[config.mk]
export PLATFORM = ihp-sg13g2
export DESIGN_NAME = instruction_fetch_unit
export DESIGN_NICKNAME = d
export VERILOG_FILES = /design/src/rtl/riscv_pkg.sv /design/src/rtl/fetch_fifo.sv /design/src/rtl/instruction_fetch_unit.sv
export SDC_FILE = /design/constraint.sdc
export NUM_CORES = 1
export LEC_CHECK = 0
export ABC_AREA = 1
export BUFFER_PORTS_ARGS = -buffer_cell sg13g2_buf_4
export CAP_MARGIN = 40
export CORE_ASPECT_RATIO = 0.6
export CORE_UTILIZATION = 45
export CTS_BUF_LIST = sg13g2_buf_4
export DETAILED_ROUTE_END_ITERATION = 8
export PLACE_DENSITY = 0.67
export SYNTH_ARGS = -nofsm -noshare
export SYNTH_HDL_FRONTEND = slang
export SYNTH_HIERARCHICAL = 1
export SYNTH_SLANG_ARGS = --single-unit
[constraint.sdc]
create_clock -name clock -period 4.5 [get_ports clock]
set_clock_uncertainty 0.15 [all_clocks]
set_input_delay 0.225 -clock clock [delete_from_list [all_inputs] [get_ports clock]]
set_output_delay 0.225 -clock clock [all_outputs]
set_load 0.01 [all_outputs]
[src/rtl/riscv_pkg.sv]
// Shared constants and types for the fetch stage.
package riscv_pkg;

    localparam int              XLEN             = 32;
    localparam logic [XLEN-1:0] RESET_PC_DEFAULT = '0;
    localparam int              INSTR_BYTES      = 4;
    localparam logic [XLEN-1:0] NOP              = 32'h0000_0013;

    typedef enum logic {
        FETCH = 1'b0,
        DRAIN = 1'b1
    } fetch_state_e;

endpackage

[src/rtl/fetch_fifo.sv]
// Instruction buffer: synchronous write, asynchronous head read, flush clears all entries.
module fetch_fifo #(
    parameter int DEPTH = 4,
    parameter int W     = 64
) (
    input  logic                         clock,
    input  logic                         reset,
    input  logic                         i_push,
    input  logic                         i_pop,
    input  logic                         i_flush,
    input  logic [W-1:0]                 i_wdata,
    output logic [W-1:0]                 o_rdata,
    output logic                         o_full,
    output logic                         o_empty,
    output logic [$clog2(DEPTH+1)-1:0]   o_count
);
    localparam int AW = $clog2(DEPTH);
    localparam int CW = $clog2(DEPTH+1);

    logic [W-1:0]  r_mem [DEPTH];
    logic [AW-1:0] r_rd_ptr;
    logic [AW-1:0] r_wr_ptr;
    logic [CW-1:0] r_count;
    logic          w_push;
    logic          w_pop;

    assign w_pop  = i_pop && (r_count != '0);
    // A push into a full buffer is allowed when the head leaves in the same cycle.
    assign w_push = i_push && ((r_count != CW'(DEPTH)) || w_pop);

    always_ff @(posedge clock or negedge reset) begin
        if (!reset) begin
            r_rd_ptr <= '0;
            r_wr_ptr <= '0;
            r_count  <= '0;
        end else if (i_flush) begin
            r_rd_ptr <= '0;
            r_wr_ptr <= '0;
            r_count  <= '0;
        end else begin
            if (w_push) r_wr_ptr <= r_wr_ptr + AW'(1);
            if (w_pop)  r_rd_ptr <= r_rd_ptr + AW'(1);
            r_count <= r_count + CW'(w_push) - CW'(w_pop);
        end
    end

    always_ff @(posedge clock) begin
        if (w_push && !i_flush) r_mem[r_wr_ptr] <= i_wdata;
    end

    assign o_rdata = r_mem[r_rd_ptr];
    assign o_full  = (r_count == CW'(DEPTH));
    assign o_empty = (r_count == '0);
    assign o_count = r_count;

endmodule

[src/rtl/instruction_fetch_unit.sv]
// Prefetching fetch stage: credit-limited sequential requests, in-order response buffering,
// redirect flush with drop counting of stale in-flight responses.
module instruction_fetch_unit #(
    parameter int              DEPTH    = 4,
    parameter int              XLEN     = riscv_pkg::XLEN,
    parameter logic [XLEN-1:0] RESET_PC = riscv_pkg::RESET_PC_DEFAULT
) (
    input  logic            clock,
    input  logic            reset,
    output logic            mem_req_valid,
    input  logic            mem_req_ready,
    output logic [XLEN-1:0] mem_req_addr,
    input  logic            mem_resp_valid,
    input  logic [XLEN-1:0] mem_resp_data,
    input  logic            redirect_valid,
    input  logic [XLEN-1:0] redirect_pc,
    output logic            inst_valid,
    input  logic            inst_ready,
    output logic [XLEN-1:0] inst_data,
    output logic [XLEN-1:0] inst_pc
);
    import riscv_pkg::*;

    localparam int CW = $clog2(DEPTH+1);

    logic [XLEN-1:0]   r_fetch_pc;
    logic [CW-1:0]     r_outstanding;
    logic [CW-1:0]     r_drop_cnt;
    fetch_state_e      r_state;

    fetch_state_e      w_state_next;
    logic [CW-1:0]     w_drop_next;
    logic [CW-1:0]     w_occupancy;
    logic              w_credit;
    logic              w_req_fire;
    logic              w_resp_drop;
    logic              w_push;
    logic              w_pop;
    logic              w_fifo_full;
    logic              w_fifo_empty;
    logic [XLEN-1:0]   w_resp_pc;
    logic [2*XLEN-1:0] w_head;
    logic              w_unused;

    assign w_credit      = ({1'b0, w_occupancy} + {1'b0, r_outstanding}) < (CW+1)'(DEPTH);
    assign mem_req_valid = reset && !redirect_valid && w_credit;
    assign mem_req_addr  = mem_req_valid ? r_fetch_pc : '0;
    assign w_req_fire    = mem_req_valid && mem_req_ready;

    // In FETCH every in-flight request is contiguous ending at fetch_pc, so the oldest one
    // (the one answering now) sits outstanding words behind it.
    assign w_resp_pc   = r_fetch_pc - (XLEN'(r_outstanding) * XLEN'(INSTR_BYTES));
    assign w_resp_drop = redirect_valid || (r_state == DRAIN);
    assign w_push      = mem_resp_valid && !w_resp_drop;

    assign inst_valid = !w_fifo_empty;
    assign inst_data  = inst_valid ? w_head[XLEN-1:0]      : '0;
    assign inst_pc    = inst_valid ? w_head[2*XLEN-1:XLEN] : '0;
    assign w_pop      = inst_valid && inst_ready;

    fetch_fifo #(
        .DEPTH (DEPTH),
        .W     (2*XLEN)
    ) u_fifo (
        .clock   (clock),
        .reset   (reset),
        .i_push  (w_push),
        .i_pop   (w_pop),
        .i_flush (redirect_valid),
        .i_wdata ({w_resp_pc, mem_resp_data}),
        .o_rdata (w_head),
        .o_full  (w_fifo_full),
        .o_empty (w_fifo_empty),
        .o_count (w_occupancy)
    );

    always_comb begin
        w_drop_next  = r_drop_cnt;
        w_state_next = r_state;
        // A redirect never issues a request, and a same-cycle response is already gone.
        if (redirect_valid) begin
            w_drop_next = r_outstanding - CW'(mem_resp_valid);
        end else if (mem_resp_valid && (r_drop_cnt != '0)) begin
            w_drop_next = r_drop_cnt - CW'(1);
        end
        case (r_state)
            FETCH:   if (redirect_valid && (w_drop_next != '0)) w_state_next = DRAIN;
            DRAIN:   if (w_drop_next == '0) w_state_next = FETCH;
            default: w_state_next = FETCH;
        endcase
    end

    always_ff @(posedge clock or negedge reset) begin
        if (!reset) begin
            r_fetch_pc    <= RESET_PC;
            r_outstanding <= '0;
            r_drop_cnt    <= '0;
            r_state       <= FETCH;
        end else begin
            r_state       <= w_state_next;
            r_drop_cnt    <= w_drop_next;
            r_outstanding <= r_outstanding + CW'(w_req_fire) - CW'(mem_resp_valid);
            if (redirect_valid) begin
                r_fetch_pc <= {redirect_pc[XLEN-1:2], 2'b00};
            end else if (w_req_fire) begin
                r_fetch_pc <= r_fetch_pc + XLEN'(INSTR_BYTES);
            end
        end
    end

    assign w_unused = &{1'b0, redirect_pc[1:0], w_fifo_full};

endmodule

==> metrics.txt, run 1 <==
fin crit share about three quarters; main combinational cell family by area after synthesis simple AND/OR/NAND/NOR gates; worst slew pin tran between 0.4 and 0.5 ns; compound-gate portion of the synthesized area 17.5%; # setup viols final 0; Via Count 13300; Critical Path RT 4.65 ns; cts bufs inserted 58; nets 2456; Max-slew headroom 81.8%; H-tree depth 3; GP Congestion ~0.49; max incr delay on CP 0.30 ns; largest net degree at the start of global routing 9; first-pass GRT wire length 89.7 mm; delay-heaviest family, CP simple AND/OR/NAND/NOR gates; Via-to-Cell Ratio about 5.5; sequential share of the synthesized area 52.8%; Syn Std Cell Area around 28000 µm²; port buffer count 163; Final ANT Viol Nets 0; crit path DAT 3.50 ns; multiplexer share of the synthesized area 0%; TritonCTS clock tree built; leak pwr 1.84 µW; hold buffer count at CTS 65; initial antenna violation count 0; die area 81000 µm²; Initial DRT Pass Iterations 5; TNS Setup 0 ns; Core Region 60600 µm²; DRC viols 0; fmax 298 MHz; startpoint types flip-flop; element type at the critical path end flip-flop; Die W 356 µm; crit path time final around 3.4 ns; clock root cell buf_4; GRT overflow 0; Initial DRC Count 566; Worst-Skew Late Latency 0.44 ns; final WL ~56 mm; row cnt 50; Synth-to-Final Area Change 21.3%; max-cap viol count 0; clock buffer depth 3; Worst R2R Start r_outstanding[0]; Max Used Layer Metal5; WP buf/inv 2; Starting Density 45.9%; max-slew violations 0; share of layout cells above drive strength 1 10.3%; DR WL Metal3 26.7 mm; maximum vdd drop 0.00547 V; Mapped Cells between 1500 and 2000; CTS resizes 0; pins over their fanout limit 0; I/O pin cnt 168; #FFs+latches synth 300; post-CTS setup buffers 0; Tapcells 0; Reg2Reg Setup Slack 1.15 ns; slowest CP cell nor3_1; clk sink count 300; XOR/XNOR Fraction of Synth Area 1.51%; Power Dens Cells 208 nW/µm²; Total GRT Usage 9.08%; die extent in y between 200 and 250 µm; HPWL after DPL 43.2 mm; status completed; RSZ-0062 raised after global routing false; clock slew at reported path FFs 0.05 ns; Synth Area per Inst 15.5 µm²; Final Hold Vio Count 0; post-synth cell types 30; worst-path fanout max 6; DR WL/cell 23.3 µm; simple-gate area share of the yosys netlist 19.2%; YS warnings 4; R2R cell count 19; Pwr Total 7020 µW; critical path class flip-flop to flip-flop; WL Metal2 around 29 mm; number of global-route vias before repair 13800; reg-to-reg endpoint u_fifo/r_mem[2][61]; FILL cells 3433; # diodes 0; Critical Path Most Common Cell nor2_1; Critical Path, Cell by Cell inv_1, nor2_1, nor2_1, a21oi_1, nor2_1, nor2_1, nand3_1, nor2_1, nand3_1, nor2_1, nand4_1, nor3_1, nand2_1, nor4_1, nand4_1, nand2_1, nand2_1, inv_1, o21ai_1; WL Metal4 810 µm; Hold Crit Class input pin to asynchronous set/reset pin
how the worst max path moves through the flow:
stage                     slack, ns             start  cells past startpoint                   to
after global placement         1.33  r_outstanding[0]                     19  u_fifo/r_mem[2][61]
final                          1.15  r_outstanding[0]                     19  u_fifo/r_mem[2][61]
after global routing           0.55  r_outstanding[0]                     18  u_fifo/r_mem[2][60]
after detailed placement       1.22  r_outstanding[0]                     18  u_fifo/r_mem[2][60]
after CTS                      1.19  r_outstanding[0]                     18  u_fifo/r_mem[2][60]
after floorplan                1.87  r_outstanding[1]                     21  u_fifo/r_mem[0][54]
through the flow:
stage / hold WS, ns / worst slack (ns) / instance area [µm²] / util, % / instances
floorplan: 0.117 / 1.87 / 29700 / - / 2052
detailed placement: 0.131 / 1.22 / 31600 / 52.1 / 2261
CTS: 0.102 / 1.19 / 33700 / 55.7 / 2416
global route: 0.0846 / 0.551 / 33700 / 55.7 / 2416
finish: 0.102 / 1.15 / 33700 / 55.7 / 2416
global placement: 0.128 / 1.33 / 31600 / 52.1 / 2261
cell usage in the layout (no fill, tap or decap), drive strengths merged:
cell type,synthesis,layout
nand3b,3,3
xnor2,25,25
nand2,338,338
o21ai,157,157
tielo,1,4
a21oi,277,277
nor2,200,200
dlygate4sd3,0,65
buf,132,406
dfrbpq,300,300
tiehi,1,256
xor2,4,4
nand3,30,30
a21o,2,2
inv,127,152
nor3,17,17
nor4,4,4
a221oi,2,2
nand2b,7,7
nand4,13,13
nor2b,72,72
and3,1,1
a22oi,81,81
cell usage after synthesis:
cell / instances / area share [%]
o21ai_1: 157 / 5.1
nor3_2: 8 / 0.47
nor2b_1: 72 / 2.3
a21oi_2: 1 / 0.052
tielo: 1 / 0.026
nand2_2: 1 / 0.039
xor2_1: 4 / 0.21
buf_4: 13 / 0.68
nand4_1: 13 / 0.51
buf_1: 70 / 1.8
buf_8: 40 / 3.4
nand3b_1: 3 / 0.14
a22oi_1: 81 / 3.2
tiehi: 1 / 0.026
buf_16: 1 / 0.16
inv_1: 123 / 2.4
inv_2: 4 / 0.10
nand2_1: 337 / 8.8
a21o_1: 2 / 0.091
xnor2_1: 25 / 1.3
a221oi_1: 2 / 0.10
a21oi_1: 276 / 9.0
buf_2: 8 / 0.26
nor4_1: 4 / 0.16
nor2_1: 200 / 5.2
nand3_1: 30 / 0.98
dfrbpq_1: 300 / 53
nor3_1: 9 / 0.29
nand2b_1: 7 / 0.23
and3_1: 1 / 0.046
worst register-to-register path: stages (launching register included):
cell      delay [ns]
dfrbpq_1        0.26
inv_1           0.07
nor2_1          0.12
nor2_1          0.07
a21oi_1         0.11
nor2_1          0.06
nor2_1          0.12
nand3_1         0.16
nor2_1          0.15
nand3_1         0.28
nor2_1          0.21
nand4_1         0.22
nor3_1          0.31
nand2_1         0.16
nor4_1          0.23
nand4_1         0.19
nand2_1         0.07
nand2_1         0.09
inv_1           0.12
o21ai_1         0.08
routing by layer:
| metal | global-route usage [%] | up-vias |
|---|---|---|
| Metal5 | 0 | - |
| Metal4 | 0.0955 | 2 |
| Metal3 | 15.7 | 153 |
| Metal2 | 21.0 | 6065 |
| Metal1 | - | 7121 |
area by class of cell:
cell class | count | area, µm² | area share [%]
flip-flops and latches | 300 | 14700 | 43.6
multi-input cells | 1233 | 10600 | 31.5
repair buffers | 406 | 4720 | 14.0
tie cells | 260 | 1890 | 5.59
clock buffers | 65 | 943 | 2.80
inverters | 127 | 699 | 2.07
clock inverters | 25 | 151 | 0.446
logic make-up (layout without fill, tap and decap cells):
| logic type | count (synthesis) | after routing |
|---|---|---|
| xor gates and xnor gates | 29 | 29 |
| DFF | 300 | 300 |
| buffers and inverters | 259 | 623 |
| other | 2 | 260 |
| AOI/OAI and AO/OA | 519 | 519 |
| and+or+nand+nor | 685 | 685 |
sequential cells by signal (all words and copies together), names as in the netlist:
| name | cells |
|---|---|
| u_fifo/r_rd_ptr | 2 |
| r_state | 1 |
| u_fifo/o_count | 3 |
| u_fifo/r_wr_ptr | 2 |
| r_drop_cnt | 3 |
| u_fifo/r_mem | 256 |
| r_fetch_pc | 30 |
| r_outstanding | 3 |
report_power, final:
part           total, µW  internal, µW  switching, µW
clock network       1210           550            663
logic               1180           567            611
registers           4630          4410            222
total               7020          5530           1500
Note: power is estimated with default switching activity, not from simulation.
==> run 2: changes to the inputs <==
--- a/config.mk
+++ b/config.mk
@@ -5,7 +5,7 @@
 export SDC_FILE = /design/constraint.sdc
 export NUM_CORES = 1
 export LEC_CHECK = 0
-export ABC_AREA = 1
+export ABC_AREA = 0
 export BUFFER_PORTS_ARGS = -buffer_cell sg13g2_buf_4
 export CAP_MARGIN = 40
 export CORE_ASPECT_RATIO = 0.6
==> constraint.sdc (replaced) <==
create_clock -name clock -period 3.4 [get_ports clock]
set_clock_uncertainty 0.15 [all_clocks]
set_input_delay 0.17 -clock clock [delete_from_list [all_inputs] [get_ports clock]]
set_output_delay 0.17 -clock clock [all_outputs]
set_load 0.01 [all_outputs]
==> metrics.txt, run 2 <==
final std cell area, no fill 33800 µm²; GP Congestion 0.489; Clk pwr share 17.6%; share of layout cells above drive strength 1 14.5%; port buffer count 163; sw frac 18.6%; Tapcells 0; Critical Path RT between 3 and 4 ns; largest net degree at the start of global routing 9; # diodes 0; Starting Density ~46%; WL Metal2 roughly 27 mm; max FFs per register 256; Reg with most FFs u_fifo/r_mem; final WL ~53 mm; crit path time final ~2.6 ns; post-CTS setup buffers 0; Total GRT Usage around 8.5%; pins over their fanout limit 0; DR WL Metal3 25.8 mm; sequential power share about two thirds; status completed; worst-path fanout max 8; Via-to-Cell Ratio 5.69; element type at the critical path end primary output; clock buffer depth 3; first-pass GRT wire length 81.3 mm; Net Sw Power 1700 µW; Max-slew headroom between 70% and 80%; clock root cell buf_4; initial antenna violation count 0; worst slew pin tran ~0.55 ns; HPWL after DPL 40.7 mm; Initial DRC Count between 400 and 500; cts bufs inserted 58; hold buffer count at CTS 72; CTS resizes 0; DRC viols 0; top flop regs u_fifo/r_mem: 256 flops, r_fetch_pc: 30 flops; Die W ~360 µm; GRT overflow 0; clock slew at reported path FFs 0.05 ns; max-cap viol count 0; Power Dens Cells 270 nW/µm²; Mapped Cells between 1000 and 1500; DR WL/cell 30.0 µm; fmax roughly 380 MHz; placed cell areas 31500 µm²; H-tree depth 3; Synth Area per Inst between 20 and 25 µm²; die extent in y 229 µm; Initial DRT Pass Iterations 4; TritonCTS clock tree built; YS warnings 4; critical path class flip-flop to primary output; startpoint types flip-flop; Pint about 7400 µW; Worst-Skew Late Latency 0.45 ns; hold_ws between 0.03 and 0.04 ns; FILL cells 3153; most frequent cells in the layout dfrbpq_1, mux2_1, tiehi; Final Hold Vio Count 0; Hold Crit Class input pin to flip-flop; leak pwr 1.92 µW; row cnt 50; Logic pwr share 17.2%; clk sink count 300; WL Metal4 580 µm; die area 81900 µm²; RSZ-0062 raised after global routing false; TNS Setup 0 ns; maximum vdd drop 0.00398 V; max-slew violations 0; number of global-route vias before repair 11100; nets between 1500 and 2000; Synth-to-Final Area Change 19.9%; # setup viols final 0; Via Count 10100; I/O pin cnt 168; Core Region 61000 µm²; crit path DAT 2.33 ns; Syn Std Cell Area 28200 µm²; commonest non-fill, non-tap cell in the layout dfrbpq_1; fin crit share between 70% and 80%; Final ANT Viol Nets 0; Pwr Total between 9000 and 10000 µW
==> run 2: metrics by stage <==
stage	cells	setup WS, ns	util (%)
after floorplan	1450	1.52	-
after global placement	1612	0.981	51.7
after detailed placement	1612	0.898	51.7
after CTS	1774	0.634	55.4
after global routing	1774	0.442	55.4
final	1774	0.752	55.4
==> run 2: layout make-up <==
type / count / area, µm² / area share (%)
Sequential cell: 300 / 14700 / 43.5
Multi-Input combinational cell: 749 / 11500 / 34.2
Timing Repair Buffer: 347 / 4380 / 13.0
Tie cell: 266 / 1930 / 5.72
Clock buffer: 65 / 943 / 2.79
Clock inverter: 25 / 147 / 0.435
Inverter: 22 / 120 / 0.355
==> run 2: path summary, 6_finish.rpt <==
path / start / to / slack (ns) / cells after the start
max reg2reg: u_fifo/o_count[0] / u_fifo/r_mem[2][38] / 0.99 / 10
min reg2reg: u_fifo/r_mem[1][18] / u_fifo/r_mem[1][18] / 0.17 / 1
max: u_fifo/o_count[0] / inst_data[1] / 0.75 / 9
max in group asynchronous: reset / r_fetch_pc[4] / 2.26 / 5
min: mem_req_ready / r_fetch_pc[28] / 0.03 / 5
min in group asynchronous: reset / r_fetch_pc[26] / 0.19 / 2
==> run 2: layer usage <==
layer	vias to the layer above	part of all wire [%]	GRT usage [%]
Metal2	4528	50	19.0
Metal5	-	0.055	0
Metal3	132	49	15.3
Metal1	5422	-	-
Metal4	4	1.1	0.0210
==> run 2: power groups by stage <==
stage	combinational [µW]	sequential, µW	clock [µW]
6_report	1560	5940	1610
5_1_grt	1700	5990	1780
4_1_cts	1580	5950	1630
3_5_place_dp	1510	6020	0
3_3_place_gp	1490	6000	0
2_1_floorplan	1240	5880	0
==> run 2: critical path, stage by stage (launching register included) <==
cell and delay [ns]:
dfrbpq_1 0.24, or3_2 0.23, inv_1 0.15, buf_1 0.30, buf_1 0.23, buf_1 0.19
buf_1 0.18, buf_1 0.20, nor2b_1 0.10, buf_4 0.10
==> run 3: changes to the inputs <==
--- a/config.mk
+++ b/config.mk
@@ -5,7 +5,7 @@
 export SDC_FILE = /design/constraint.sdc
 export NUM_CORES = 1
 export LEC_CHECK = 0
-export ABC_AREA = 0
+export ABC_AREA = 1
 export BUFFER_PORTS_ARGS = -buffer_cell sg13g2_buf_4
 export CAP_MARGIN = 40
 export CORE_ASPECT_RATIO = 0.6
==> constraint.sdc (replaced) <==
create_clock -name clock -period 2.5 [get_ports clock]
set_clock_uncertainty 0.15 [all_clocks]
set_input_delay 0.125 -clock clock [delete_from_list [all_inputs] [get_ports clock]]
set_output_delay 0.125 -clock clock [all_outputs]
set_load 0.01 [all_outputs]
==> metrics.txt, run 3 (synthesis gave the netlist of run 1 again) <==
die extent in y 228 µm; most frequent cells in the layout nand2_1, dfrbpq_1, buf_1; final WL approximately 59 mm; number of global-route vias before repair ~14000; Max-slew headroom 86.4%; Pwr Total approximately 13000 µW; die area 81000 µm²; # diodes 0; fin crit share 104%; port buffer count approximately 160; row cnt 50; status finished, violations left; TritonCTS clock tree built; worst slew pin tran 0.341 ns; DR WL/cell 22.9 µm; Worst setup startpoint r_fetch_pc[2]; Worst Setup EP r_fetch_pc[8]; max FFs per register 256; WL Metal4 1.20 mm; failing checks negative setup slack; RSZ-0062 raised after global routing true; H-tree depth 3; startpoint types flip-flop; Starting Density between 40% and 50%; crit path DAT around 2.8 ns; GP Congestion 0.488; pins over their fanout limit 0; cts bufs inserted 59; Final Hold Vio Count 0; commonest non-fill, non-tap cell in the layout nand2_1; Core Region approximately 61000 µm²; Reg with most FFs u_fifo/r_mem; FILL cells 3318; Synth-to-Final Area Change 27.4%; Initial DRC Count 691; TNS Setup -0.399 ns; max-slew violations 0; pre-CTS setup slack -0.0209 ns; clk sink count 300; maximum vdd drop 0.00654 V; DR WL Metal3 27.8 mm; clock slew at reported path FFs roughly 0.050 ns; clock root cell buf_4; Via-to-Cell Ratio 5.43; worst-path fanout max 4; Hold Crit Class input pin to flip-flop; PnR worst setup slack -0.106 ns; Max Used Layer Metal5; Worst R2R Start r_fetch_pc[2]; DRC viols 0; reg-to-reg endpoint r_fetch_pc[8]; clock buffer depth 3; Final ANT Viol Nets 0; # setup viols final 14; element type at the critical path end flip-flop; first-pass GRT wire length 92.7 mm; fmax 384 MHz; critical path class flip-flop to flip-flop; Initial DRT Pass Iterations 8; I/O pin cnt 168; R2R cell count 22; top flop regs u_fifo/r_mem: 256 flops, r_fetch_pc: 30 flops; max-cap viol count 0; WL Metal2 roughly 30 mm; HPWL after DPL 44.1 mm; GRT overflow 0; Worst-Skew Late Latency 0.43 ns; Tapcells 0; largest net degree at the start of global routing 9; crit path time final 2.61 ns; Reg2Reg Setup Slack -0.11 ns; leak pwr 1.77 µW; nets between 2000 and 3000; Via Count between 10000 and 15000; share of layout cells above drive strength 1 13.9%; Power Dens Cells between 300 and 400 nW/µm²; Critical Path RT 2.67 ns; initial antenna violation count 0; Die W 356 µm; Total GRT Usage 9.33%
## run 3: cell types whose count changed in the layout (fill, tap and decap cells not counted), sizes merged, moves of 13 or more
| cell | before | now |
|---|---|---|
| buf | 340 | 523 |
| xor2 | 17 | 4 |
| mux4 | 64 | 0 |
| inv | 47 | 166 |
| and2 | 24 | 0 |
| nand2 | 31 | 338 |
| nor2b | 85 | 72 |
| a22oi | 8 | 81 |
| o21ai | 36 | 157 |
| a21oi | 14 | 277 |
| mux2 | 265 | 0 |
| nor2 | 23 | 200 |
## run 3: area by class of cell
| cell class | count | area (µm²) | area share, % |
|---|---|---|---|
| Clock inverter | 39 | 234 | 0.661 |
| Inverter | 127 | 744 | 2.10 |
| Multi-Input combinational cell | 1233 | 10900 | 30.7 |
| Sequential cell | 300 | 14700 | 41.5 |
| Timing Repair Buffer | 540 | 6030 | 17.0 |
| Clock buffer | 65 | 943 | 2.66 |
| Tie cell | 260 | 1890 | 5.33 |
## run 3: worst min path at each step
stage                         from             endpoint  slack [ns]  depth (start not counted)
6_report             mem_req_ready       r_fetch_pc[12]        0.04                          4
5_1_grt              mem_req_ready       r_fetch_pc[13]        0.02                          4
4_1_cts              mem_req_ready       r_fetch_pc[12]        0.06                          4
3_5_place_dp   u_fifo/r_mem[0][14]  u_fifo/r_mem[0][14]        0.13                          2
3_3_place_gp    u_fifo/r_mem[0][0]   u_fifo/r_mem[0][0]        0.13                          2
2_1_floorplan       redirect_valid    u_fifo/o_count[1]        0.03                          1
## run 3: report_power, final
part | total, µW | internal [µW] | switching (µW)
Combinational | 2280 | 1100 | 1180
Sequential | 8320 | 7940 | 389
Clock | 2240 | 1010 | 1230
Total | 12900 | 10000 | 2800
## run 3: what timing repair did
action                                  CTS  global route
gates cloned                              0             0
gates resized for setup                   5            77
hold buffers                             82             0
hold endpoints to repair                174             0
pin swaps                                 5            35
setup buffers                             3            56
endpoints found under the setup margin   19            80
## run 3: critical path, stage by stage (launching register included)
cell           delay (ns)
dfrbpq_1             0.19
buf_2                0.10
nand3_1              0.12
nor3_2               0.12
buf_1                0.10
buf_1                0.06
buf_1                0.06
buf_1                0.06
buf_1                0.06
buf_1                0.07
buf_1                0.07
buf_1                0.08
buf_1                0.07
buf_1                0.06
buf_1                0.07
buf_1                0.09
buf_1                0.08
buf_1                0.10
nand2_1              0.11
nor2_1               0.10
xnor2_1              0.10
a21oi_1              0.07
dlygate4sd3_1        0.39
## run 3: routing by layer
metal   track usage (%)  vias up
Metal1                -     7397
Metal2             21.1     6270
Metal3             16.6      245
Metal4           0.0478        6
Metal5                0        -
## run 3: stage by stage
stage,hold WS (ns),instances,utilization (%),cell area [µm²]
after floorplan,0.0337,2052,-,29700
after global placement,0.127,2322,53.1,32200
after detailed placement,0.131,2322,53.1,32200
after CTS,0.0606,2511,57.3,34700
after global routing,0.0229,2564,58.5,35400
final,0.0406,2564,58.5,35400
